The PDK used here is ASAP7 with modified .lib files: the timing, capacitance and power values were changed, while the .lef, .gds and wire RC files are unchanged. All results below are for the modified .lib, and differ from what the original PDK gives.

[src/rtl/uart_cmd_pkg.sv]
// Shared constants and FSM state type for the UART command controller.
// Holds the frame marker, response bytes and the cmd_state_t enum.
package uart_cmd_pkg;

    localparam logic [7:0] SYNC_BYTE = 8'hA5;
    localparam logic [7:0] ACK_BYTE  = 8'h06;
    localparam logic [7:0] NAK_BYTE  = 8'h15;

    typedef enum logic [2:0] {
        S_IDLE,
        S_CMD,
        S_DATA,
        S_CHK,
        S_RESP
    } cmd_state_t;

endpackage

[src/rtl/uart_cmd_ctrl_if.sv]
// Byte stream bundle between the UART PHY side and the command controller.
// master: host/PHY side (drives rx_*, tx_ready); slave: controller.
interface uart_cmd_ctrl_if;

    logic [7:0] rx_data;
    logic       rx_valid;
    logic [7:0] tx_data;
    logic       tx_valid;
    logic       tx_ready;

    modport master (
        output rx_data,
        output rx_valid,
        input  tx_data,
        input  tx_valid,
        output tx_ready
    );

    modport slave (
        input  rx_data,
        input  rx_valid,
        output tx_data,
        output tx_valid,
        input  tx_ready
    );

endinterface

[src/rtl/uart_cmd_regbank.sv]
// NREGS x 8-bit configuration storage with one synchronous write port.
// Ports: clk, rst, wr_en_i/wr_addr_i/wr_data_i, rd_addr_i -> rd_data_o, cfg_regs_o.
module uart_cmd_regbank #(
    parameter int NREGS = 8
) (
    input  logic                 clk,
    input  logic                 rst,
    input  logic                 wr_en_i,
    input  logic [6:0]           wr_addr_i,
    input  logic [7:0]           wr_data_i,
    input  logic [6:0]           rd_addr_i,
    output logic [7:0]           rd_data_o,
    output logic [8*NREGS-1:0]   cfg_regs_o
);

    logic [8*NREGS-1:0] regs_q;

    logic wr_ok;
    logic rd_ok;

    // Addresses are 7 bits wide but the bank may be smaller.
    assign wr_ok = {1'b0, wr_addr_i} < 8'(NREGS);
    assign rd_ok = {1'b0, rd_addr_i} < 8'(NREGS);

    always_ff @(posedge clk) begin
        if (rst) begin
            regs_q <= '0;
        end else if (wr_en_i && wr_ok) begin
            regs_q[8*int'(wr_addr_i) +: 8] <= wr_data_i;
        end
    end

    assign rd_data_o  = rd_ok ? regs_q[8*int'(rd_addr_i) +: 8] : 8'h00;
    assign cfg_regs_o = regs_q;

endmodule

[src/rtl/uart_cmd_ctrl.sv]
// Frame parser behind the UART RX: read/write config registers, one reply byte.
// Ports: clk, rst, bus (rx/tx stream), cfg_regs, wr_strobe, wr_addr, err_count, busy.
module uart_cmd_ctrl
    import uart_cmd_pkg::*;
#(
    parameter int NREGS          = 8,
    parameter int TIMEOUT_CYCLES = 50000
) (
    input  logic                clk,
    input  logic                rst,
    uart_cmd_ctrl_if.slave      bus,
    output logic [8*NREGS-1:0]  cfg_regs,
    output logic                wr_strobe,
    output logic [6:0]          wr_addr,
    output logic [7:0]          err_count,
    output logic                busy
);

    localparam int TW = $clog2(TIMEOUT_CYCLES + 1);

    cmd_state_t state_q, state_d;

    logic [7:0]    cmd_q, cmd_d;
    logic [7:0]    data_q, data_d;
    logic [7:0]    tx_data_q, tx_data_d;
    logic          wr_strobe_q, wr_strobe_d;
    logic [6:0]    wr_addr_q, wr_addr_d;
    logic [7:0]    err_q, err_d;
    logic [TW-1:0] tmo_q, tmo_d;

    logic       err_inc;
    logic       we;
    logic       tmo_hit;
    logic       addr_ok;
    logic       chk_ok;
    logic [7:0] rd_data;

    uart_cmd_regbank #(
        .NREGS(NREGS)
    ) u_regbank (
        .clk       (clk),
        .rst       (rst),
        .wr_en_i   (we),
        .wr_addr_i (cmd_q[6:0]),
        .wr_data_i (data_q),
        .rd_addr_i (cmd_q[6:0]),
        .rd_data_o (rd_data),
        .cfg_regs_o(cfg_regs)
    );

    assign tmo_hit = tmo_q == TW'(TIMEOUT_CYCLES - 1);
    assign addr_ok = {1'b0, cmd_q[6:0]} < 8'(NREGS);

    // Writes check CMD^DATA, reads check ~CMD.
    assign chk_ok = cmd_q[7] ? (bus.rx_data == (cmd_q ^ data_q))
                             : (bus.rx_data == ~cmd_q);

    always_comb begin
        state_d     = state_q;
        cmd_d       = cmd_q;
        data_d      = data_q;
        tx_data_d   = tx_data_q;
        wr_strobe_d = 1'b0;
        wr_addr_d   = wr_addr_q;
        tmo_d       = '0;
        err_inc     = 1'b0;
        we          = 1'b0;

        if (state_q == S_CMD || state_q == S_DATA || state_q == S_CHK) begin
            tmo_d = bus.rx_valid ? '0 : tmo_q + 1'b1;
        end

        unique case (state_q)
            S_IDLE: begin
                if (bus.rx_valid && bus.rx_data == SYNC_BYTE) begin
                    state_d = S_CMD;
                end
            end
            S_CMD: begin
                if (bus.rx_valid) begin
                    cmd_d   = bus.rx_data;
                    state_d = bus.rx_data[7] ? S_DATA : S_CHK;
                end else if (tmo_hit) begin
                    state_d = S_IDLE;
                    err_inc = 1'b1;
                end
            end
            S_DATA: begin
                if (bus.rx_valid) begin
                    data_d  = bus.rx_data;
                    state_d = S_CHK;
                end else if (tmo_hit) begin
                    state_d = S_IDLE;
                    err_inc = 1'b1;
                end
            end
            S_CHK: begin
                if (bus.rx_valid) begin
                    state_d = S_RESP;
                    if (chk_ok && addr_ok) begin
                        if (cmd_q[7]) begin
                            we          = 1'b1;
                            wr_strobe_d = 1'b1;
                            wr_addr_d   = cmd_q[6:0];
                            tx_data_d   = ACK_BYTE;
                        end else begin
                            tx_data_d = rd_data;
                        end
                    end else begin
                        tx_data_d = NAK_BYTE;
                        err_inc   = 1'b1;
                    end
                end else if (tmo_hit) begin
                    state_d = S_IDLE;
                    err_inc = 1'b1;
                end
            end
            S_RESP: begin
                // No input backpressure: a byte here is lost.
                if (bus.rx_valid) begin
                    err_inc = 1'b1;
                end
                if (bus.tx_ready) begin
                    state_d = S_IDLE;
                end
            end
            default: state_d = S_IDLE;
        endcase

        err_d = (err_inc && err_q != 8'hFF) ? err_q + 8'd1 : err_q;
    end

    always_ff @(posedge clk) begin
        if (rst) begin
            state_q     <= S_IDLE;
            cmd_q       <= '0;
            data_q      <= '0;
            tx_data_q   <= '0;
            wr_strobe_q <= 1'b0;
            wr_addr_q   <= '0;
            err_q       <= '0;
            tmo_q       <= '0;
        end else begin
            state_q     <= state_d;
            cmd_q       <= cmd_d;
            data_q      <= data_d;
            tx_data_q   <= tx_data_d;
            wr_strobe_q <= wr_strobe_d;
            wr_addr_q   <= wr_addr_d;
            err_q       <= err_d;
            tmo_q       <= tmo_d;
        end
    end

    assign bus.tx_data  = tx_data_q;
    assign bus.tx_valid = state_q == S_RESP;
    assign wr_strobe    = wr_strobe_q;
    assign wr_addr      = wr_addr_q;
    assign err_count    = err_q;
    assign busy         = state_q != S_IDLE;

endmodule

[src/flat_wrapper.sv]
// flat-port wrapper written by rule: the top's interface ports become plain ports
module uart_cmd_ctrl_flat import uart_cmd_pkg::*;
#(
    parameter int NREGS          = 8,
    parameter int TIMEOUT_CYCLES = 50000
)
  (clk, rst, cfg_regs, wr_strobe, wr_addr, err_count, busy, bus_rx_data, bus_rx_valid, bus_tx_data, bus_tx_valid, bus_tx_ready);
  uart_cmd_ctrl_if bus_i ();
  input  logic clk;
  input  logic rst;
  output logic [8*NREGS-1:0] cfg_regs;
  output logic wr_strobe;
  output logic [6:0] wr_addr;
  output logic [7:0] err_count;
  output logic busy;
  input wire logic [$bits(bus_i.rx_data)-1:0] bus_rx_data;
  input wire logic [$bits(bus_i.rx_valid)-1:0] bus_rx_valid;
  output wire logic [$bits(bus_i.tx_data)-1:0] bus_tx_data;
  output wire logic [$bits(bus_i.tx_valid)-1:0] bus_tx_valid;
  input wire logic [$bits(bus_i.tx_ready)-1:0] bus_tx_ready;
  assign bus_i.rx_data = bus_rx_data;
  assign bus_i.rx_valid = bus_rx_valid;
  assign bus_tx_data = bus_i.tx_data;
  assign bus_tx_valid = bus_i.tx_valid;
  assign bus_i.tx_ready = bus_tx_ready;
  uart_cmd_ctrl #(.NREGS(NREGS), .TIMEOUT_CYCLES(TIMEOUT_CYCLES)) u_core (.clk(clk), .rst(rst), .bus(bus_i), .cfg_regs(cfg_regs), .wr_strobe(wr_strobe), .wr_addr(wr_addr), .err_count(err_count), .busy(busy));
endmodule
[config.mk]
export PLATFORM = asap7
export DESIGN_NAME = uart_cmd_ctrl_flat
export DESIGN_NICKNAME = d
export VERILOG_FILES = /design/src/rtl/uart_cmd_pkg.sv /design/src/rtl/uart_cmd_ctrl_if.sv /design/src/rtl/uart_cmd_regbank.sv /design/src/rtl/uart_cmd_ctrl.sv /design/src/flat_wrapper.sv
export SDC_FILE = /design/constraint.sdc
export NUM_CORES = 1
export LEC_CHECK = 0
export ABC_CLOCK_PERIOD_IN_PS = 810
export BUFFER_PORTS_ARGS = -buffer_cell BUFx2_ASAP7_75t_R
export CAP_MARGIN = 25
export CORE_MARGIN = 1
export CORE_UTILIZATION = 40
export CORNER = TC
export DETAILED_ROUTE_END_ITERATION = 8
export GPL_TIMING_DRIVEN = 0
export SYNTH_ARGS = -nofsm -noshare
export SYNTH_HDL_FRONTEND = slang
export SYNTH_SLANG_ARGS = --single-unit
export TC_NLDM_LIB_FILES = /design/modified/asap7sc7p5t_AO_RVT_TT_nldm_211120.lib /design/modified/asap7sc7p5t_INVBUF_RVT_TT_nldm_220122.lib /design/modified/asap7sc7p5t_OA_RVT_TT_nldm_211120.lib /design/modified/asap7sc7p5t_SIMPLE_RVT_TT_nldm_211120.lib /design/modified/asap7sc7p5t_SEQ_RVT_TT_nldm_220123.lib
[constraint.sdc]
# times in ps, capacitances in fF
create_clock -name clk -period 810 [get_ports clk]
set_input_delay 162 -clock clk [delete_from_list [all_inputs] [get_ports clk]]
set_output_delay 162 -clock clk [all_outputs]
set_load 0.5 [all_outputs]
[asap7_excerpts/config.mk]
# Some lines of asap7/config.mk
# The design's config.mk overrides what is set with ?=.
export DONT_USE_CELLS          = *x1p*_ASAP7* *xp*_ASAP7*
export DONT_USE_CELLS          += SDF* ICG*
export IO_PLACER_H             ?= M4
export IO_PLACER_V             ?= M5
export MIN_ROUTING_LAYER       ?= M2
export MIN_CLK_ROUTING_LAYER   ?= M4
export MAX_ROUTING_LAYER       ?= M7
[asap7_excerpts/tech.lef]
# Some lines of asap7/lef/asap7_tech_1x_201209.lef
LAYER M2
  TYPE ROUTING ;
  DIRECTION HORIZONTAL ;
  WIDTH 0.018 ;
  PITCH 0.045 0.036 ;
END M2
LAYER M3
  TYPE ROUTING ;
  DIRECTION VERTICAL ;
  PITCH 0.036 ;
  WIDTH 0.018 ;
END M3
LAYER M4
  TYPE ROUTING ;
  DIRECTION HORIZONTAL ;
  PITCH 0.048 ;
  WIDTH 0.024 ;
END M4
LAYER M5
  TYPE ROUTING ;
  DIRECTION VERTICAL ;
  PITCH 0.048 ;
  WIDTH 0.024 ;
END M5
LAYER M6
  TYPE ROUTING ;
  DIRECTION HORIZONTAL ;
  PITCH 0.064 ;
  WIDTH 0.032 ;
END M6
LAYER M7
  TYPE ROUTING ;
  DIRECTION VERTICAL ;
  PITCH 0.064 ;
  WIDTH 0.032 ;
  TYPE ROUTING ;
  DIRECTION VERTICAL ;
END M7
# Some lines of asap7/lef/asap7sc7p5t_28_R_1x_220121a.lef
SITE asap7sc7p5t
  CLASS CORE ;
  SIZE 0.054 BY 0.270 ;
END asap7sc7p5t
[asap7_excerpts/setRC.tcl]
# Some lines of asap7/setRC.tcl
# kohm/um and fF/um, for estimates until the routed wires are extracted.
set_layer_rc -layer M2 -resistance 4.62311E-02 -capacitance 1.84542E-01
set_layer_rc -layer M3 -resistance 3.63251E-02 -capacitance 1.53955E-01
set_layer_rc -layer M4 -resistance 2.03083E-02 -capacitance 1.89434E-01
set_layer_rc -layer M5 -resistance 1.93005E-02 -capacitance 1.71593E-01
set_layer_rc -layer M6 -resistance 1.18619E-02 -capacitance 1.76146E-01
set_layer_rc -layer M7 -resistance 1.25311E-02 -capacitance 1.47030E-01
set_wire_rc -signal -resistance 3.23151E-02 -capacitance 1.73323E-01
set_wire_rc -clock -resistance 5.13971E-02 -capacitance 1.44549E-01
[asap7_excerpts/modified/cells.lib]
/* modified .lib: these are not the original PDK's values */
/* Excerpt of the modified library that the flow read. It holds, for a selection of cell families,
   the type with the most total area after synthesis of run 1. Some cells of the worst setup path
   after synthesis of run 1 are included. Some of that path's arcs have their delay table, with only
   the index points near the path's slews and loads. Of an arc's conditions, only those that set its
   delay on the path are kept. The other tables are samples, cut to their first index points. All
   files have the units and conditions of the first. Other cells, attributes and tables are omitted.
   */
/* /design/modified/asap7sc7p5t_AO_RVT_TT_nldm_211120.lib (modified) */
library (asap7sc7p5t_AO_RVT_TT_nldm_211120) {
  delay_model : table_lookup;
  capacitive_load_unit (1,ff);
  leakage_power_unit : "1pW";
  time_unit : "1ps";
  voltage_unit : "1V";
  input_threshold_pct_fall : 50;
  input_threshold_pct_rise : 50;
  nom_voltage : 0.7;
  output_threshold_pct_fall : 50;
  output_threshold_pct_rise : 50;
  slew_lower_threshold_pct_fall : 10;
  slew_lower_threshold_pct_rise : 10;
  slew_upper_threshold_pct_fall : 90;
  slew_upper_threshold_pct_rise : 90;
  lu_table_template (delay_template_7x7_x1) {
    variable_1 : input_net_transition;
    variable_2 : total_output_net_capacitance;
  }
  cell (AO21x1_ASAP7_75t_R) {
    area : 0.08748;
    leakage_power () {
      value : 169.866;
    }
    pin (Y) {
      direction : output;
      function : "(A1 * A2) + (B)";
      timing () {
        related_pin : "A1";
        timing_sense : positive_unate;
        timing_type : combinational;
        cell_rise (delay_template_7x7_x1) {
          index_1 ("5, 10, 20");
          index_2 ("0.72, 1.44");
          values ( \
            "21.5405, 25.7683", \
            "22.9718, 27.1976", \
            "25.6009, 29.8312" \
          );
        }
      }
    }
    pin (A1) {
      direction : input;
      capacitance : 0.639429;
    }
    pin (A2) {
      direction : input;
      capacitance : 0.655523;
    }
    pin (B) {
      direction : input;
      capacitance : 0.656348;
    }
  }
}
/* /design/modified/asap7sc7p5t_INVBUF_RVT_TT_nldm_220122.lib (modified) */
library (asap7sc7p5t_INVBUF_RVT_TT_nldm_211120) {
  lu_table_template (delay_template_7x7_x1) {
    variable_1 : input_net_transition;
    variable_2 : total_output_net_capacitance;
  }
  cell (BUFx2_ASAP7_75t_R) {
    area : 0.0729;
    leakage_power () {
      value : 332.879;
    }
    pin (Y) {
      direction : output;
      function : "A";
    }
    pin (A) {
      direction : input;
      capacitance : 0.614421;
    }
  }
  cell (BUFx6f_ASAP7_75t_R) {
    area : 0.1458;
    pin (Y) {
      direction : output;
      function : "A";
      timing () {
        related_pin : "A";
        timing_sense : positive_unate;
        timing_type : combinational;
        cell_fall (delay_template_7x7_x1) {
          index_1 ("10, 20, 40");
          index_2 ("5.76, 11.52");
          values ( \
            "32.2966, 38.3998", \
            "38.0358, 44.1397", \
            "47.9557, 54.2716" \
          );
        }
      }
    }
    pin (A) {
      direction : input;
      capacitance : 1.3833;
    }
  }
  cell (INVx1_ASAP7_75t_R) {
    area : 0.04374;
    leakage_power () {
      value : 134.036;
    }
    pin (Y) {
      direction : output;
      function : "!A";
      timing () {
        related_pin : "A";
        timing_sense : negative_unate;
        timing_type : combinational;
        cell_rise (delay_template_7x7_x1) {
          index_1 ("5, 10, 20");
          index_2 ("0.72, 1.44");
          values ( \
            "9.67001, 13.7777", \
            "12.1791, 16.2623", \
            "16.2305, 21.376" \
          );
        }
      }
    }
    pin (A) {
      direction : input;
      capacitance : 0.632327;
    }
  }
}
/* /design/modified/asap7sc7p5t_OA_RVT_TT_nldm_211120.lib (modified) */
library (asap7sc7p5t_OA_RVT_TT_nldm_211120) {
  lu_table_template (delay_template_7x7_x1) {
    variable_1 : input_net_transition;
    variable_2 : total_output_net_capacitance;
  }
  power_lut_template (power_template_7x7_x1) {
    variable_1 : input_transition_time;
    variable_2 : total_output_net_capacitance;
  }
  cell (OA211x2_ASAP7_75t_R) {
    area : 0.11664;
    leakage_power () {
      value : 318.476;
    }
    pin (Y) {
      direction : output;
      function : "(A1 * B * C) + (A2 * B * C)";
      timing () {
        related_pin : "B";
        timing_sense : positive_unate;
        timing_type : combinational;
        when : "(A1 * !A2 * C)";
        cell_rise (delay_template_7x7_x1) {
          index_1 ("20, 40");
          index_2 ("1.44, 2.88");
          values ( \
            "33.9121, 38.5075", \
            "39.1555, 43.6662" \
          );
        }
      }
      internal_power () {
        related_pin : "C";
        when : "(!A1 * A2 * B)";
        rise_power (power_template_7x7_x1) {
          index_1 ("5, 10, 20");
          index_2 ("1.44, 2.88, 5.76");
          values ( \
            "0.293746, 0.303395, 0.315723", \
            "0.290669, 0.300535, 0.31371", \
            "0.288478, 0.297588, 0.30997" \
          );
        }
      }
    }
    pin (A1) {
      direction : input;
      capacitance : 0.449045;
    }
    pin (A2) {
      direction : input;
      capacitance : 0.475555;
    }
    pin (B) {
      direction : input;
      capacitance : 0.362307;
    }
    pin (C) {
      direction : input;
      capacitance : 0.372098;
    }
  }
}
/* /design/modified/asap7sc7p5t_SIMPLE_RVT_TT_nldm_211120.lib (modified) */
library (asap7sc7p5t_SIMPLE_RVT_TT_nldm_211120) {
  lu_table_template (delay_template_7x7_x1) {
    variable_1 : input_net_transition;
    variable_2 : total_output_net_capacitance;
  }
  power_lut_template (power_template_7x7_x1) {
    variable_1 : input_transition_time;
    variable_2 : total_output_net_capacitance;
  }
  cell (AND2x2_ASAP7_75t_R) {
    area : 0.08748;
    leakage_power () {
      value : 194.722;
    }
    pin (Y) {
      direction : output;
      function : "(A * B)";
      timing () {
        related_pin : "A";
        timing_sense : positive_unate;
        timing_type : combinational;
        cell_rise (delay_template_7x7_x1) {
          index_1 ("5, 10, 20");
          index_2 ("1.44, 2.88");
          values ( \
            "23.7421, 28.1202", \
            "25.2221, 29.5869", \
            "28.0427, 32.4" \
          );
        }
      }
    }
    pin (A) {
      direction : input;
      capacitance : 0.589658;
    }
    pin (B) {
      direction : input;
      capacitance : 0.642113;
    }
  }
  cell (NAND2x1_ASAP7_75t_R) {
    area : 0.08748;
    leakage_power () {
      value : 128.642;
    }
    pin (Y) {
      direction : output;
      function : "(!A) + (!B)";
      timing () {
        related_pin : "B";
        timing_sense : negative_unate;
        timing_type : combinational;
        cell_rise (delay_template_7x7_x1) {
          index_1 ("10, 20");
          index_2 ("0.72, 1.44");
          values ( \
            "11.2798, 14.6171", \
            "14.7723, 18.6257" \
          );
        }
      }
      internal_power () {
        related_pin : "B";
        rise_power (power_template_7x7_x1) {
          index_1 ("5, 10");
          index_2 ("0.72, 1.44, 2.88");
          values ( \
            "0.255941, 0.266123, 0.274369", \
            "0.245872, 0.253849, 0.263076" \
          );
        }
      }
    }
    pin (A) {
      direction : input;
      capacitance : 1.25753;
    }
    pin (B) {
      direction : input;
      capacitance : 1.25772;
    }
  }
  cell (NOR2x1_ASAP7_75t_R) {
    area : 0.08748;
    leakage_power () {
      value : 207.619;
    }
    pin (Y) {
      direction : output;
      function : "(!A * !B)";
      timing () {
        related_pin : "A";
        timing_sense : negative_unate;
        timing_type : combinational;
        cell_rise (delay_template_7x7_x1) {
          index_1 ("5, 10, 20");
          index_2 ("0.72, 1.44, 2.88");
          values ( \
            "17.3778, 22.6311, 32.9801", \
            "20.1931, 25.4879, 35.8907", \
            "24.6631, 30.5548, 41.0134" \
          );
        }
      }
    }
    pin (A) {
      direction : input;
      capacitance : 0.931265;
    }
    pin (B) {
      direction : input;
      capacitance : 0.945977;
    }
  }
  cell (OR3x1_ASAP7_75t_R) {
    area : 0.08748;
    leakage_power () {
      value : 143.24;
    }
    pin (Y) {
      direction : output;
      function : "(A) + (B) + (C)";
    }
    pin (A) {
      direction : input;
      capacitance : 0.733471;
    }
    pin (B) {
      direction : input;
      capacitance : 0.685797;
    }
    pin (C) {
      direction : input;
      capacitance : 0.686152;
    }
  }
  cell (OR3x2_ASAP7_75t_R) {
    area : 0.10206;
    pin (Y) {
      direction : output;
      function : "(A) + (B) + (C)";
      timing () {
        related_pin : "A";
        timing_sense : positive_unate;
        timing_type : combinational;
        cell_fall (delay_template_7x7_x1) {
          index_1 ("20, 40");
          index_2 ("2.88, 5.76");
          values ( \
            "45.3619, 52.7837", \
            "52.1927, 59.6004" \
          );
        }
      }
    }
    pin (A) {
      direction : input;
      capacitance : 0.73341;
    }
    pin (B) {
      direction : input;
      capacitance : 0.683379;
    }
    pin (C) {
      direction : input;
      capacitance : 0.719783;
    }
  }
  cell (XNOR2x2_ASAP7_75t_R) {
    area : 0.16038;
    leakage_power () {
      value : 413.94;
    }
    pin (Y) {
      direction : output;
      function : "(A * B) + (!A * !B)";
      timing () {
        related_pin : "A";
        timing_sense : negative_unate;
        timing_type : combinational;
        when : "!B";
        cell_rise (delay_template_7x7_x1) {
          index_1 ("5, 10");
          index_2 ("1.44, 2.88");
          values ( \
            "48.898, 54.5054", \
            "51.1664, 56.759" \
          );
        }
        cell_fall (delay_template_7x7_x1) {
          index_1 ("20, 40");
          index_2 ("1.44, 2.88");
          values ( \
            "65.1312, 71.2418", \
            "73.0085, 79.1272" \
          );
        }
      }
    }
    pin (A) {
      direction : input;
      capacitance : 1.16719;
    }
    pin (B) {
      direction : input;
      capacitance : 1.12842;
    }
  }
}
/* /design/modified/asap7sc7p5t_SEQ_RVT_TT_nldm_220123.lib (modified) */
library (asap7sc7p5t_SEQ_RVT_TT_nldm_220123) {
  lu_table_template (delay_template_7x7) {
    variable_1 : input_net_transition;
    variable_2 : total_output_net_capacitance;
  }
  power_lut_template (passive_power_template_7x1) {
    variable_1 : input_transition_time;
  }
  cell (DFFHQNx1_ASAP7_75t_R) {
    area : 0.2916;
    leakage_power () {
      value : 441.095;
    }
    pin (QN) {
      direction : output;
      function : "IQN";
      timing () {
        related_pin : "CLK";
        timing_sense : non_unate;
        timing_type : rising_edge;
        cell_rise (delay_template_7x7) {
          index_1 ("5, 10");
          index_2 ("0.72, 1.44");
          values ( \
            "85.8006, 94.7181", \
            "88.9587, 97.8862" \
          );
        }
      }
    }
    pin (CLK) {
      direction : input;
      capacitance : 0.598167;
      internal_power () {
        when : "(!D * !QN)";
        fall_power (passive_power_template_7x1) {
          index_1 ("5, 10");
          values ( \
            "0.768942, 0.764343" \
          );
        }
      }
    }
    pin (D) {
      direction : input;
      capacitance : 0.704116;
    }
    ff (IQN,IQNN) {
      clocked_on : "CLK";
      next_state : "!D";
    }
  }
}
Results with the modified .lib:
### Word level (Yosys, flattened, before mapping)

Index checks and enable logic that the tools add are counted.

* logic and storage cells: 68
* register bits: 123
* output and inout port bits: 90

* multiplexer cells: 23
* add/sub/neg operators: 3
* shift operators: 3
* order comparisons: 1
* bitwise gates (word level): 3
* eq/ne operators: 11
* reductions and logical operators: 15

Operators with widths (number)
* $bwmux 64: 1
* $shift 8x33->64 const A: 1
* $shiftx 64x11->8: 1
* $shiftx 8x33->64: 1
* $neg 10->33: 1
* $mux 8: 3
* $mux 3: 6
* $add 16x1->16 const B: 1
* $eq 16x16->1 const B: 1
* $eq 8x8->1: 2
* $pmux 3 s5: 1
* $mux 1: 11
* $add 8x1->8 const B: 1
* $eq 8x8->1 const B: 1
* $ne 8x8->1 const B: 1
* $not 8->8: 1
* $reduce_and 2->1: 4
* $xor 8x8->8: 1
* $lt 7x4->1 const B: 1
* $eq 3x2->1 const B: 2
* $logic_and 1x1->1: 4
* $ne 2x1->1 const B: 2
* $reduce_and 4->1: 1
* $eq 3x1->1 const B: 1
* other kinds (8): 9

### Logic depth before layout (Yosys ltp)

Gate-level depths: netlist of run 1.

* depth after elaboration: 8
* gate-level depth with buffers: 14

### Hierarchy

From an unflattened synthesis of run 1, not the netlist that was laid out.

* cell total of the unflattened synthesis: 872
* area total of the unflattened synthesis: 103.518 µm²

By module, submodules not included
* uart_cmd_regbank: area an instance 58.203 µm², sequential area each 18.662 µm², cells an instance 503, times used 1
* uart_cmd_ctrl: area an instance 45.315 µm², sequential area each 17.204 µm², cells an instance 369, times used 1

### Worst setup path before layout of run 1

No wires, ideal clock.

* path kind: input to register
* start point: in bus_rx_data[1]
* end point: reg u_core.u_regbank.regs_q[55], in the netlist u_core.u_regbank.cfg_regs_o[55]
* data arrival time: 652.0 ps
* slack: 123.7 ps
* cell stages on the path: 11
* path through: XNOR2x2 -> XNOR2x2 -> OR5x2 -> OR3x2 -> BUFx6f -> OR5x1 -> BUFx6f -> BUFx12f -> NAND2x1 -> OA211x2 -> BUFx6f

* longest elaborated chain between the ends: 7

RTL lines
* start, declared: line flat_wrapper.sv:16 `input wire logic [$bits(bus_i.rx_data)-1:0] bus_rx_data;`
* $eq 8x8->1, on equally long branches: line uart_cmd_ctrl.sv:56, uart_cmd_ctrl.sv:55
* $mux 1 *: line uart_cmd_ctrl.sv:55 `assign chk_ok = cmd_q[7] ? (bus.rx_data == (cmd_q ^ data_q))`
* $logic_and 1x1->1 *: line uart_cmd_ctrl.sv:100 `if (chk_ok && addr_ok) begin`
* $mux 1 *: line uart_cmd_ctrl.sv:100
* $mux 1 *: line uart_cmd_ctrl.sv:98 `if (bus.rx_valid) begin`
* $mux 1 *: line uart_cmd_ctrl.sv:73 `unique case (state_q)`
* $logic_and 1x1->1 *: line uart_cmd_regbank.sv:28 `end else if (wr_en_i && wr_ok) begin`
* end signal, assigned by index: line uart_cmd_regbank.sv:29 `regs_q[8*int'(wr_addr_i) +: 8] <= wr_data_i;`
* end, declared: line uart_cmd_regbank.sv:16 `logic [8*NREGS-1:0] regs_q;`

Mark *: on every way between the ends. The rest lies on a longest branch, timed or not.
A chain may end at the register's enable or synchronous reset.

### Worst setup path in the final report of run 1

* start point: reg u_core.cmd_q[7]
* end point: reg u_core.u_regbank.regs_q[14], in the netlist u_core.u_regbank.cfg_regs_o[14]

* longest elaborated chain between the ends: 8

RTL lines
* start, declared: line uart_cmd_ctrl.sv:23 `logic [7:0] cmd_q, cmd_d;`
* start signal, assigned: line uart_cmd_ctrl.sv:145 `cmd_q <= cmd_d;`
* $xor 8x8->8 or $not 8->8 (tied branches): line uart_cmd_ctrl.sv:55, uart_cmd_ctrl.sv:56
* $eq 8x8->1, on equally long branches: line uart_cmd_ctrl.sv:55, uart_cmd_ctrl.sv:56
* $mux 1: line uart_cmd_ctrl.sv:55
* $logic_and 1x1->1: line uart_cmd_ctrl.sv:100
* $mux 1 *: line uart_cmd_ctrl.sv:100
* $mux 1 *: line uart_cmd_ctrl.sv:98
* $mux 1 *: line uart_cmd_ctrl.sv:73
* $logic_and 1x1->1 *: line uart_cmd_regbank.sv:28

Marks and branches as above.

### Use of the excerpt's cells after synthesis of run 1

Instances and area
* DFFHQNx1: number 123, area 35.867 µm²
* OA211x2: number 91, area 10.614 µm²
* NAND2x1: number 108, area 9.448 µm²
* BUFx2: number 70, area 5.103 µm²
* INVx1: number 112, area 4.899 µm²
* BUFx6f: number 28, area 4.082 µm²
* OR3x1: number 31, area 2.712 µm²
* AND2x2: number 28, area 2.449 µm²
* AO21x1: number 27, area 2.362 µm²
* XNOR2x2: number 14, area 2.245 µm²
* NOR2x1: number 14, area 1.225 µm²
* OR3x2: number 1, area 0.102 µm²
* types not in the excerpt (25): number 144, area 17.234 µm²
* all cells: number 791, area 98.342 µm²

### Cell delays on the worst setup path before layout of run 1

No wires, ideal clock.

* path kind: input to register
* input arrival: 162.0 ps

Arcs
* XNOR2x2: pins A -> Y, transitions fall -> rise, input slew 0.0 ps, output load 1.16 fF, arc delay 45.5 ps, arrival at the output 207.5 ps
* XNOR2x2: pins A -> Y, transitions rise -> fall, input slew 23.0 ps, output load 0.63 fF, arc delay 62.9 ps, arrival at the output 270.4 ps
* OR5x2: pins E -> Y, transitions fall -> fall, input slew 15.7 ps, output load 3.76 fF, arc delay 73.5 ps, arrival at the output 343.9 ps
* OR3x2: pins A -> Y, transitions fall -> fall, input slew 32.3 ps, output load 3.22 fF, arc delay 50.5 ps, arrival at the output 394.3 ps
* BUFx6f: pins A -> Y, transitions fall -> fall, input slew 23.3 ps, output load 7.52 fF, arc delay 41.6 ps, arrival at the output 435.9 ps
* OR5x1: pins D -> Y, transitions fall -> fall, input slew 21.9 ps, output load 1.38 fF, arc delay 58.6 ps, arrival at the output 494.5 ps
* BUFx6f: pins A -> Y, transitions fall -> fall, input slew 24.4 ps, output load 10.24 fF, arc delay 45.0 ps, arrival at the output 539.5 ps
* BUFx12f: pins A -> Y, transitions fall -> fall, input slew 26.8 ps, output load 6.29 fF, arc delay 38.7 ps, arrival at the output 578.2 ps
* NAND2x1: pins B -> Y, transitions fall -> rise, input slew 15.2 ps, output load 0.36 fF, arc delay 11.3 ps, arrival at the output 589.5 ps
* OA211x2: pins B -> Y, transitions rise -> rise, input slew 24.2 ps, output load 1.38 fF, arc delay 34.8 ps, arrival at the output 624.3 ps
* BUFx6f: pins A -> Y, transitions rise -> rise, input slew 17.4 ps, output load 0.70 fF, arc delay 27.6 ps, arrival at the output 652.0 ps

* data arrival time: 652.0 ps
* required time: 775.7 ps
* slack: 123.7 ps

Results with the modified .lib:
==> results.md, run 1 <==
- DP Wirelength: 1680 microns
- Final instance area: 113 sq um
- Placed inst area: 109 sq um
- Top post-synthesis cells by area: DFFHQNx1 36%, OA211x2 11%, NAND2x1 9.6%
- Final Skew: 9.42 ps
- CTS sink cnt: 123
- Synthesized area: 98.3 sq um
- Min-Delay Path Class: input port to flip-flop
- Detail Route Antenna Nets: 0
- Pwr/cell area: 4130 nW/um^2
- Post-CTS Setup Inserts: 0
- Synth top cells by count: 123 x DFFHQNx1, 112 x INVx1, 108 x NAND2x1, 91 x OA211x2, 70 x BUFx2
- CP max FO: 10
- Worst-Margin Slew: 148 ps
- Total nets after synthesis: 803
- Reg2reg end: u_core.u_regbank.cfg_regs_o[14]
- Worst reg2reg startpoint: u_core.cmd_q[7]
- Final hold vios: 0
- Tot GR Track Use: 0.0867
- Per-cell routed wire length: 2.17 microns
- Vias: 7079
- Syn avg cell area: 0.124 sq um
- Critical path startpoint category: flip-flop
- Final setup violation count: 0
- Port bufs: 99
- Root Driver: BUFx4
- Wirelength, routed: 2250 microns
- Pin count of the biggest net entering global routing: 17
- Fin Setup TNS: 0 ps
- Worst vdd ir: 1.59 mV
- Synth warn: 1
- Most common flop cell mapped by yosys: DFFHQNx1
- Vias in the first global route: 6265
- Share of synthesized registers carrying an async set or reset: 0
- Maxcap violations: 0
- CTS H-tree depth: 4
- Clock-pin slew of the registers on the worst-case setup and hold paths: 29 ps
- Most frequent cell after synthesis: DFFHQNx1
- IO Count: 102
- Synth Register Bits: 123
- Worst slew margin: 0.539
- R2R cell count: 14
- Fin crit share: 0.883
- Avg Vias per Cell: 6.84
- Worst Setup End Kind: flip-flop
- Routability Congestion: 0.556
- CTS Hold Bufs: 0
- RSZ-0062 raised after global routing: false
- Die H: 17.7 microns
- Nets@finish: 921
- Hold EP: u_core.wr_addr[6]
- # rows: 57
- Ratio of cells with drive above 1 in the final layout: 0.468
- Syn-to-layout area delta: 15.4%
- Die X: 17.7 microns
- CTS tree: done
- Hold Path Origin: rst
- Die area: 313 sq um
- Antenna cells: 0
- Worst Hold Path Cells: 3
- Initial DRC count: 175
- Pre-Repair DR Iteration Count: 6
- Pre-CTS setup slack: 47.3 ps
- Hold slack: 56.0 ps
- Later-pin clock latency in the skew report: 155 ps
- Final-report max-slew violation count: 0
- Fmax achieved: 1.40 GHz
- First-pass GRT wire length: 3430 microns
- Lkg Pwr: 0.270 uW
- Unique cell type count in the Yosys netlist: 37
- WS Path Type: flip-flop to flip-flop
- Cts bufs inserted: 17
- Mapped Cells: 791
- Core area: 240 sq um
- CTS max path bufs: 2
- Post-CTS sizing: 0
- Drc violations: 0
- Starting density of the core: 0.409
- Status: finished clean
- Period minus WS final: 715 ps
- Register area share after synthesis: 0.365
- Area share of the largest cell type after synthesis: 0.365
- CP required: 943 ps
- Cell taking the most area after synthesis: DFFHQNx1
- Crit path DAT: 848 ps
- GRT overflow: 0
- Reg2reg setup slack: 95 ps
- Final worst slack: 94.8 ps
[stage by stage]
step	instances	util	total power, uW
after floorplan	791	-	257
after global placement	1004	0.453	260
after detailed placement	1004	0.453	260
after CTS	1035	0.472	471
after global routing	1035	0.472	477
final	1035	0.472	469
[cell usage in the layout, fill, tap and decap left out, types with 2 or more instances in the layout]
| cell type | count |
|---|---|
| INVx3 | 5 |
| NAND2x1 | 108 |
| XOR2x2 | 4 |
| AND2x2 | 28 |
| AND3x1 | 21 |
| DFFHQNx1 | 123 |
| OAI22x1 | 6 |
| NOR3x1 | 3 |
| AND4x1 | 5 |
| AOI21x1 | 12 |
| BUFx10 | 16 |
| AO21x1 | 27 |
| BUFx12f | 5 |
| AND2x4 | 3 |
| XNOR2x2 | 14 |
| NOR2x1 | 14 |
| BUFx6f | 28 |
| OR4x1 | 6 |
| OA222x2 | 9 |
| BUFx4 | 2 |
| AOI211x1 | 2 |
| OR2x2 | 9 |
| OA21x2 | 12 |
| OR5x1 | 9 |
| BUFx3 | 19 |
| OA22x2 | 3 |
| OAI21x1 | 6 |
| INVx5 | 6 |
| OR3x1 | 31 |
| OA211x2 | 91 |
| AO22x1 | 2 |
| INVx1 | 112 |
| BUFx2 | 170 |
| XNOR2x1 | 2 |
[worst max path at each step]
stage | startpoint | endpoint | depth (start not counted) | slack, ps
2_1_floorplan | bus_rx_data[1] | u_core.u_regbank.cfg_regs_o[55] | 11 | 124
3_3_place_gp | bus_rx_data[1] | u_core.u_regbank.cfg_regs_o[15] | 12 | 48
3_5_place_dp | bus_rx_data[1] | u_core.u_regbank.cfg_regs_o[14] | 12 | 47
4_1_cts | u_core.cmd_q[1] | u_core.u_regbank.cfg_regs_o[14] | 11 | 98
5_1_grt | u_core.cmd_q[7] | u_core.u_regbank.cfg_regs_o[14] | 14 | 78
6_report | u_core.cmd_q[7] | u_core.u_regbank.cfg_regs_o[14] | 14 | 95
[kinds of logic (layout without fill, tap and decap cells)]
logic type / Yosys count / in the layout / synth area share
DFF: 123 / 123 / 0.365
and+or+nand+nor: 242 / 242 / 0.226
buffers and inverters: 236 / 366 / 0.176
AOI/OAI and AO/OA: 170 / 170 / 0.201
xor gates and xnor gates: 20 / 20 / 0.0329
[cell type report]
class                   instances  area (sq um)
plain buffers                 123          12.3
inverters                     113          5.00
flip-flops and latches        123          35.9
clock buffers                  18          3.44
multi-input cells             432          45.2
fillers                      1321           127
well taps                     114          3.32
clock inverters                13          1.14
repair buffers                 99          7.22
[registers in the layout (all words and copies together) (netlist names)]
signal and flops:
u_core.bus.tx_data 8, u_core.wr_addr 7, u_core.u_regbank.cfg_regs_o 64, u_core.tmo_q 16, u_core.wr_strobe 1, u_core.data_q 8, u_core.err_count 8, u_core.state_q 3
u_core.cmd_q 8
[metal layers]
layer	track usage	vias up	routed length, microns
M1	-	2792	-
M2	0.213	3867	1000
M3	0.163	344	1040
M4	0.0253	76	138
M5	0.0228	0	64
M6	0	0	0
M7	0	-	0
[power breakdown]
part           leakage, uW  total [uW]  switching [uW]  internal [uW]
registers           0.0516         239          0.0331            239
clock network       0.0159         220            92.8            127
logic                0.202        10.0            5.67           4.15
total                0.270         469            98.5            370
[critical path: stages (launching register included)]
cell,delay (ps)
DFFHQNx1,108
BUFx6f,52
INVx5,18
BUFx12f,39
AND2x4,29
XNOR2x1,34
OR5x2,73
OR3x2,55
BUFx6f,45
OR5x1,61
BUFx6f,48
BUFx12f,42
NAND2x1,13
OA211x2,36
BUFx6f,29
(Power assumes the default switching activity.)
==> inputs of run 2 (changes only) <==
- REMOVE_ABC_BUFFERS: default -> 1
Results with the modified .lib:
==> run 2 against run 1 <==
- core utilization is 4.4 points lower
- via count is 8.6% lower
- highest routed layer unchanged
- register-to-register slack worse by 29 ps
- first-iteration DRC count is 11% lower
- maximum frequency is 4.0% lower
- wire length is 9.6% lower
==> results.md, run 2 (synthesis gave the netlist of run 1 again) <==
- Status: finished clean
- CTS max path bufs: 2
- Final setup violation count: 0
- Fmax achieved: 1.34 GHz
- Post-CTS sizing: 0
- # rows: 57
- Crit path DAT: 872 ps
- Max reg flops: 64
- Commonest non-fill, non-tap cells in the layout: 122 x DFFHQNx1, 111 x INVx1, 108 x NAND2x1
- Maxcap violations: 0
- Worst Setup End Kind: flip-flop
- Clock-pin slew of the registers on the worst-case setup and hold paths: 28 ps
- Final Skew: 9.25 ps
- CP delay by family, top: simple AND/OR/NAND/NOR gates
- Period minus WS final: 745 ps
- Switching pwr: 103 uW
- Vias: 6469
- Min-Delay Path Class: input port to flip-flop
- Final worst slack: 65.3 ps
- Pint: 372 uW
- Pin count of the biggest net entering global routing: 40
- Avg Vias per Cell: 7.05
- Cts bufs inserted: 17
- Ratio of cells with drive above 1 in the final layout: 0.393
- Nets@finish: 804
- Die area: 313 sq um
- Critical path startpoint category: flip-flop
- Switch share: 0.217
- Final instance area: 103 sq um
- Die X: 17.7 microns
- Hold slack: 48.8 ps
- Drc violations: 0
- Initial DRC count: 155
- CP Buf/Inv Count: 1
- GRT overflow: 0
- Clk network pwr share: 0.478
- Wirelength, routed: 2040 microns
- Vias in the first global route: 5759
- Commonest non-fill, non-tap cell in the layout: DFFHQNx1
- Root Driver: BUFx4
- CP max FO: 16
- Final hold vios: 0
- CTS Hold Bufs: 0
- CTS tree: done
- First-pass GRT wire length: 3070 microns
- Per-cell routed wire length: 2.22 microns
- Crit path largest cell delay: 184 ps
- Cell Count, Final, Fillers Out: 918
- CP required: 937 ps
- RSZ-0062 raised after global routing: false
- Detail Route Antenna Nets: 0
- Final-report max-slew violation count: 0
- DP Wirelength: 1420 microns
- Syn-to-layout area delta: 4.52%
- Pre-Repair DR Iteration Count: 4
- Crit-path cells: INVx5, AND2x2, XNOR2x2, OR5x2, OR3x2, OR5x1, NAND2x1, OA211x2
- Fin crit share: 0.919
- Routability Congestion: 0.542
- Lkg Pwr: 0.206 uW
- Total power of the final layout: 476 uW
- Worst vdd ir: 1.89 mV
- Port bufs: 101
- IO Count: 102
- Placed inst area: 97.6 sq um
- Critical Path Slowest Stage Cell: DFFHQNx1
- Pwr/cell area: 4630 nW/um^2
- Tot GR Track Use: 0.0776
- CTS H-tree depth: 4
- Post-CTS Setup Inserts: 0
- CTS sink cnt: 123
- Worst-Margin Slew: 231 ps
- Logic pwr share: 0.020
- Pre-CTS setup slack: 70.6 ps
- WS Path Type: flip-flop to flip-flop
- Core area: 240 sq um
- Seq pwr share: 0.502
- Worst slew margin: 0.278
- Placed cells: 887
- Antenna cells: 0
- Starting density of the core: 0.409
- Die H: 17.7 microns
- Later-pin clock latency in the skew report: 154 ps
## run 2: worst register-to-register path, delay by kind of cell (launching register included)
kind                      cells  stage delay (ps)
and+or+nand+nor               5              365
DFF                           1              184
buffers and inverters         1               74
xor gates and xnor gates      1               60
AOI/OAI and AO/OA             1               36
## run 2: final timing paths
path	startpoint	endpoint	slack [ps]	cells after the start
worst min-delay path	bus_rx_data[1]	u_core.cmd_q[1]	49	2
worst max-delay path	u_core.cmd_q[7]	u_core.u_regbank.cfg_regs_o[13]	65	8
worst min register to register	u_core.wr_addr[4]	u_core.wr_addr[4]	104	2
worst max register to register	u_core.cmd_q[7]	u_core.u_regbank.cfg_regs_o[13]	65	8
## run 2: final cells by class
type | instances | area [sq um]
multi-input combinational | 432 | 45.2
timing repair buffer | 105 | 8.18
clock buffer | 17 | 3.37
sequential | 123 | 35.9
tap | 114 | 3.32
clock inverter | 14 | 1.79
fill | 1293 | 137
inverter | 113 | 5.03
## run 2: power groups by stage
stage	logic (uW)	registers, uW	clock network, uW
2_1_floorplan	4.94	250	0
3_3_place_gp	8.58	250	0
3_5_place_dp	9.75	250	0
4_1_cts	9.76	239	230
5_1_grt	10.2	239	236
6_report	9.70	239	227
## run 2: through the flow
stage	TNS [ps]	utilization
5_1_grt	0	0.428
4_1_cts	0	0.428
2_1_floorplan	-67.4	-
3_5_place_dp	0	0.406
3_3_place_gp	-9470	0.403
6_report	0	0.428
## run 2: metal layers
layer | vias to the layer above | wire length (microns) | global-route usage
M7 | - | 0 | 0
M6 | 0 | 0 | 0
M5 | 0 | 78 | 0.0285
M4 | 83 | 123 | 0.0231
M3 | 275 | 954 | 0.146
M2 | 3554 | 879 | 0.183
M1 | 2557 | - | -
==> inputs of run 3 (changes only) <==
--- a/config.mk
+++ b/config.mk
@@ -10,8 +10,9 @@
 export CAP_MARGIN = 25
 export CORE_MARGIN = 1
-export CORE_UTILIZATION = 40
+export CORE_UTILIZATION = 35
 export CORNER = TC
 export DETAILED_ROUTE_END_ITERATION = 8
 export GPL_TIMING_DRIVEN = 0
+export PLACE_DENSITY_LB_ADDON = 0.08
 export REMOVE_ABC_BUFFERS = 1
 export SYNTH_ARGS = -nofsm -noshare
==> constraint.sdc (replaced) <==
# times in ps, capacitances in fF
create_clock -name clk -period 810 [get_ports clk]
set_input_delay 162 -clock clk [delete_from_list [all_inputs] [get_ports clk]]
set_output_delay 162 -clock clk [all_outputs]
set_load 2 [all_outputs]
Results with the modified .lib:
==> run 3 against run 2 <==
- via count is 3.8% higher
- register-to-register slack worse by 9 ps
- non-clock buffer count is 1 higher
- clock power hardly changed
- combinational power is 1% higher
- sequential share of layout area is 0.13 points lower
==> results.md, run 3 (synthesis gave the netlist of run 1 again) <==
- Cts bufs inserted: 17
- Crit path DAT: 882 ps
- Detail Route Antenna Nets: 0
- Die area: 352 sq um
- CP required: 938 ps
- Root Driver: BUFx4
- Pin count of the biggest net entering global routing: 33
- Final-report max-slew violation count: 0
- Initial DRC count: 115
- Wirelength, routed: 2230 microns
- CTS H-tree depth: 4
- Nets@finish: 805
- Die H: 18.8 microns
- Clock-pin slew of the registers on the worst-case setup and hold paths: 28 ps
- First-pass GRT wire length: 3360 microns
- RSZ-0062 raised after global routing: false
- Avg Vias per Cell: 7.23
- Final Skew: 9.62 ps
- Commonest non-fill, non-tap cells in the layout: 122 x DFFHQNx1, 111 x INVx1, 108 x NAND2x1
- Total power of the final layout: 477 uW
- Filler cells: 1362
- Worst-Margin Slew: 242 ps
- Worst slew margin: 0.244
- Fin crit share: 0.931
- CTS sink cnt: 123
- Pre-Repair DR Iteration Count: 2
- CTS tree: done
- Starting density of the core: 0.358
- Fmax achieved: 1.33 GHz
- Worst vdd ir: 1.71 mV
- Lkg Pwr: 0.207 uW
- Final setup violation count: 0
- Port bufs: 101
- Post-CTS sizing: 0
- Final hold vios: 0
- DP Wirelength: 1570 microns
- Commonest non-fill, non-tap cell in the layout: DFFHQNx1
- Maxcap violations: 0
- Max reg flops: 64
- Ratio of cells with drive above 1 in the final layout: 0.395
- CTS Hold Bufs: 0
- Pwr/cell area: 4620 nW/um^2
- Later-pin clock latency in the skew report: 154 ps
- Period minus WS final: 754 ps
- GRT overflow: 0
- Tot GR Track Use: 0.0774
- Core area: 275 sq um
- Finished Core Util: 0.375
- CP max FO: 16
- IO Count: 102
- Worst Setup End Kind: flip-flop
- Die X: 18.8 microns
- Drc violations: 0
- Syn-to-layout area delta: 4.91%
- Vias in the first global route: 6313
- Post-CTS Setup Inserts: 0
- Per-cell routed wire length: 2.40 microns
- Min-Delay Path Class: input port to flip-flop
- Routability Congestion: 0.531
- Critical path startpoint category: flip-flop
- Status: finished clean
- Multi-input logic area: 45.2 sq um
- Antenna cells: 0
- WS Path Type: flip-flop to flip-flop
- CTS max path bufs: 2
- # rows: 61
- Vias: 6712
- Register area: 35.9 sq um
-- run 3: cell count changes in the layout (fill, tap and decap cells not counted), sizes merged --
cell / change
INV: +1
BUF: +1
-- run 3: stage by stage --
step	setup WS, ps	std cells	TNS, ps	cell area, sq um	hold WS [ps]
2_1_floorplan	-1.95	668	-67.4	86.1	101
3_3_place_gp	-194	891	-11426	97.0	106
3_5_place_dp	64.6	896	0	98.0	107
4_1_cts	63.9	928	0	103	45.0
5_1_grt	40.6	928	0	103	40.1
6_report	56.1	928	0	103	48.6
-- run 3: cell type report --
| type | instances | area share |
|---|---|---|
| inverter | 113 | 0.0488 |
| multi-input combinational | 432 | 0.438 |
| timing repair buffer | 106 | 0.0804 |
| clock inverter | 15 | 0.0177 |
| sequential | 123 | 0.348 |
| tap | 122 | 0.0345 |
| clock buffer | 17 | 0.0326 |
-- run 3: path summary, 6_finish.rpt --
path / startpoint / end / slack, ps / cells past startpoint
worst min register to register: u_core.wr_addr[3] / u_core.wr_addr[3] / 105 / 2
worst max register to register: u_core.cmd_q[7] / u_core.u_regbank.cfg_regs_o[53] / 56 / 8
worst min-delay path: bus_rx_data[1] / u_core.cmd_q[1] / 49 / 2
worst max-delay path: u_core.cmd_q[7] / u_core.u_regbank.cfg_regs_o[53] / 56 / 8
-- run 3: where the power goes --
group | leakage, uW | switching (uW) | internal [uW]
sequential | 0.0517 | 0.0575 | 239
clock | 0.0167 | 98.9 | 129
combinational | 0.139 | 5.51 | 4.18
total | 0.207 | 104 | 372
-- run 3: worst max-delay path, cell delays in order (launching register included) --
cell and delay (ps):
DFFHQNx1 188, INVx5 73, AND2x2 40, XNOR2x2 60
OR5x2 77, OR3x2 72, OR5x1 133, NAND2x1 36
OA211x2 37
-- run 3: metal layers --
layer,vias to the layer above,wire length (microns),track usage
M1,2560,-,-
M2,3750,933,0.176
M7,-,0,0
M6,0,0,0
M5,0,80,0.0242
M3,316,1070,0.156
M4,86,142,0.0216
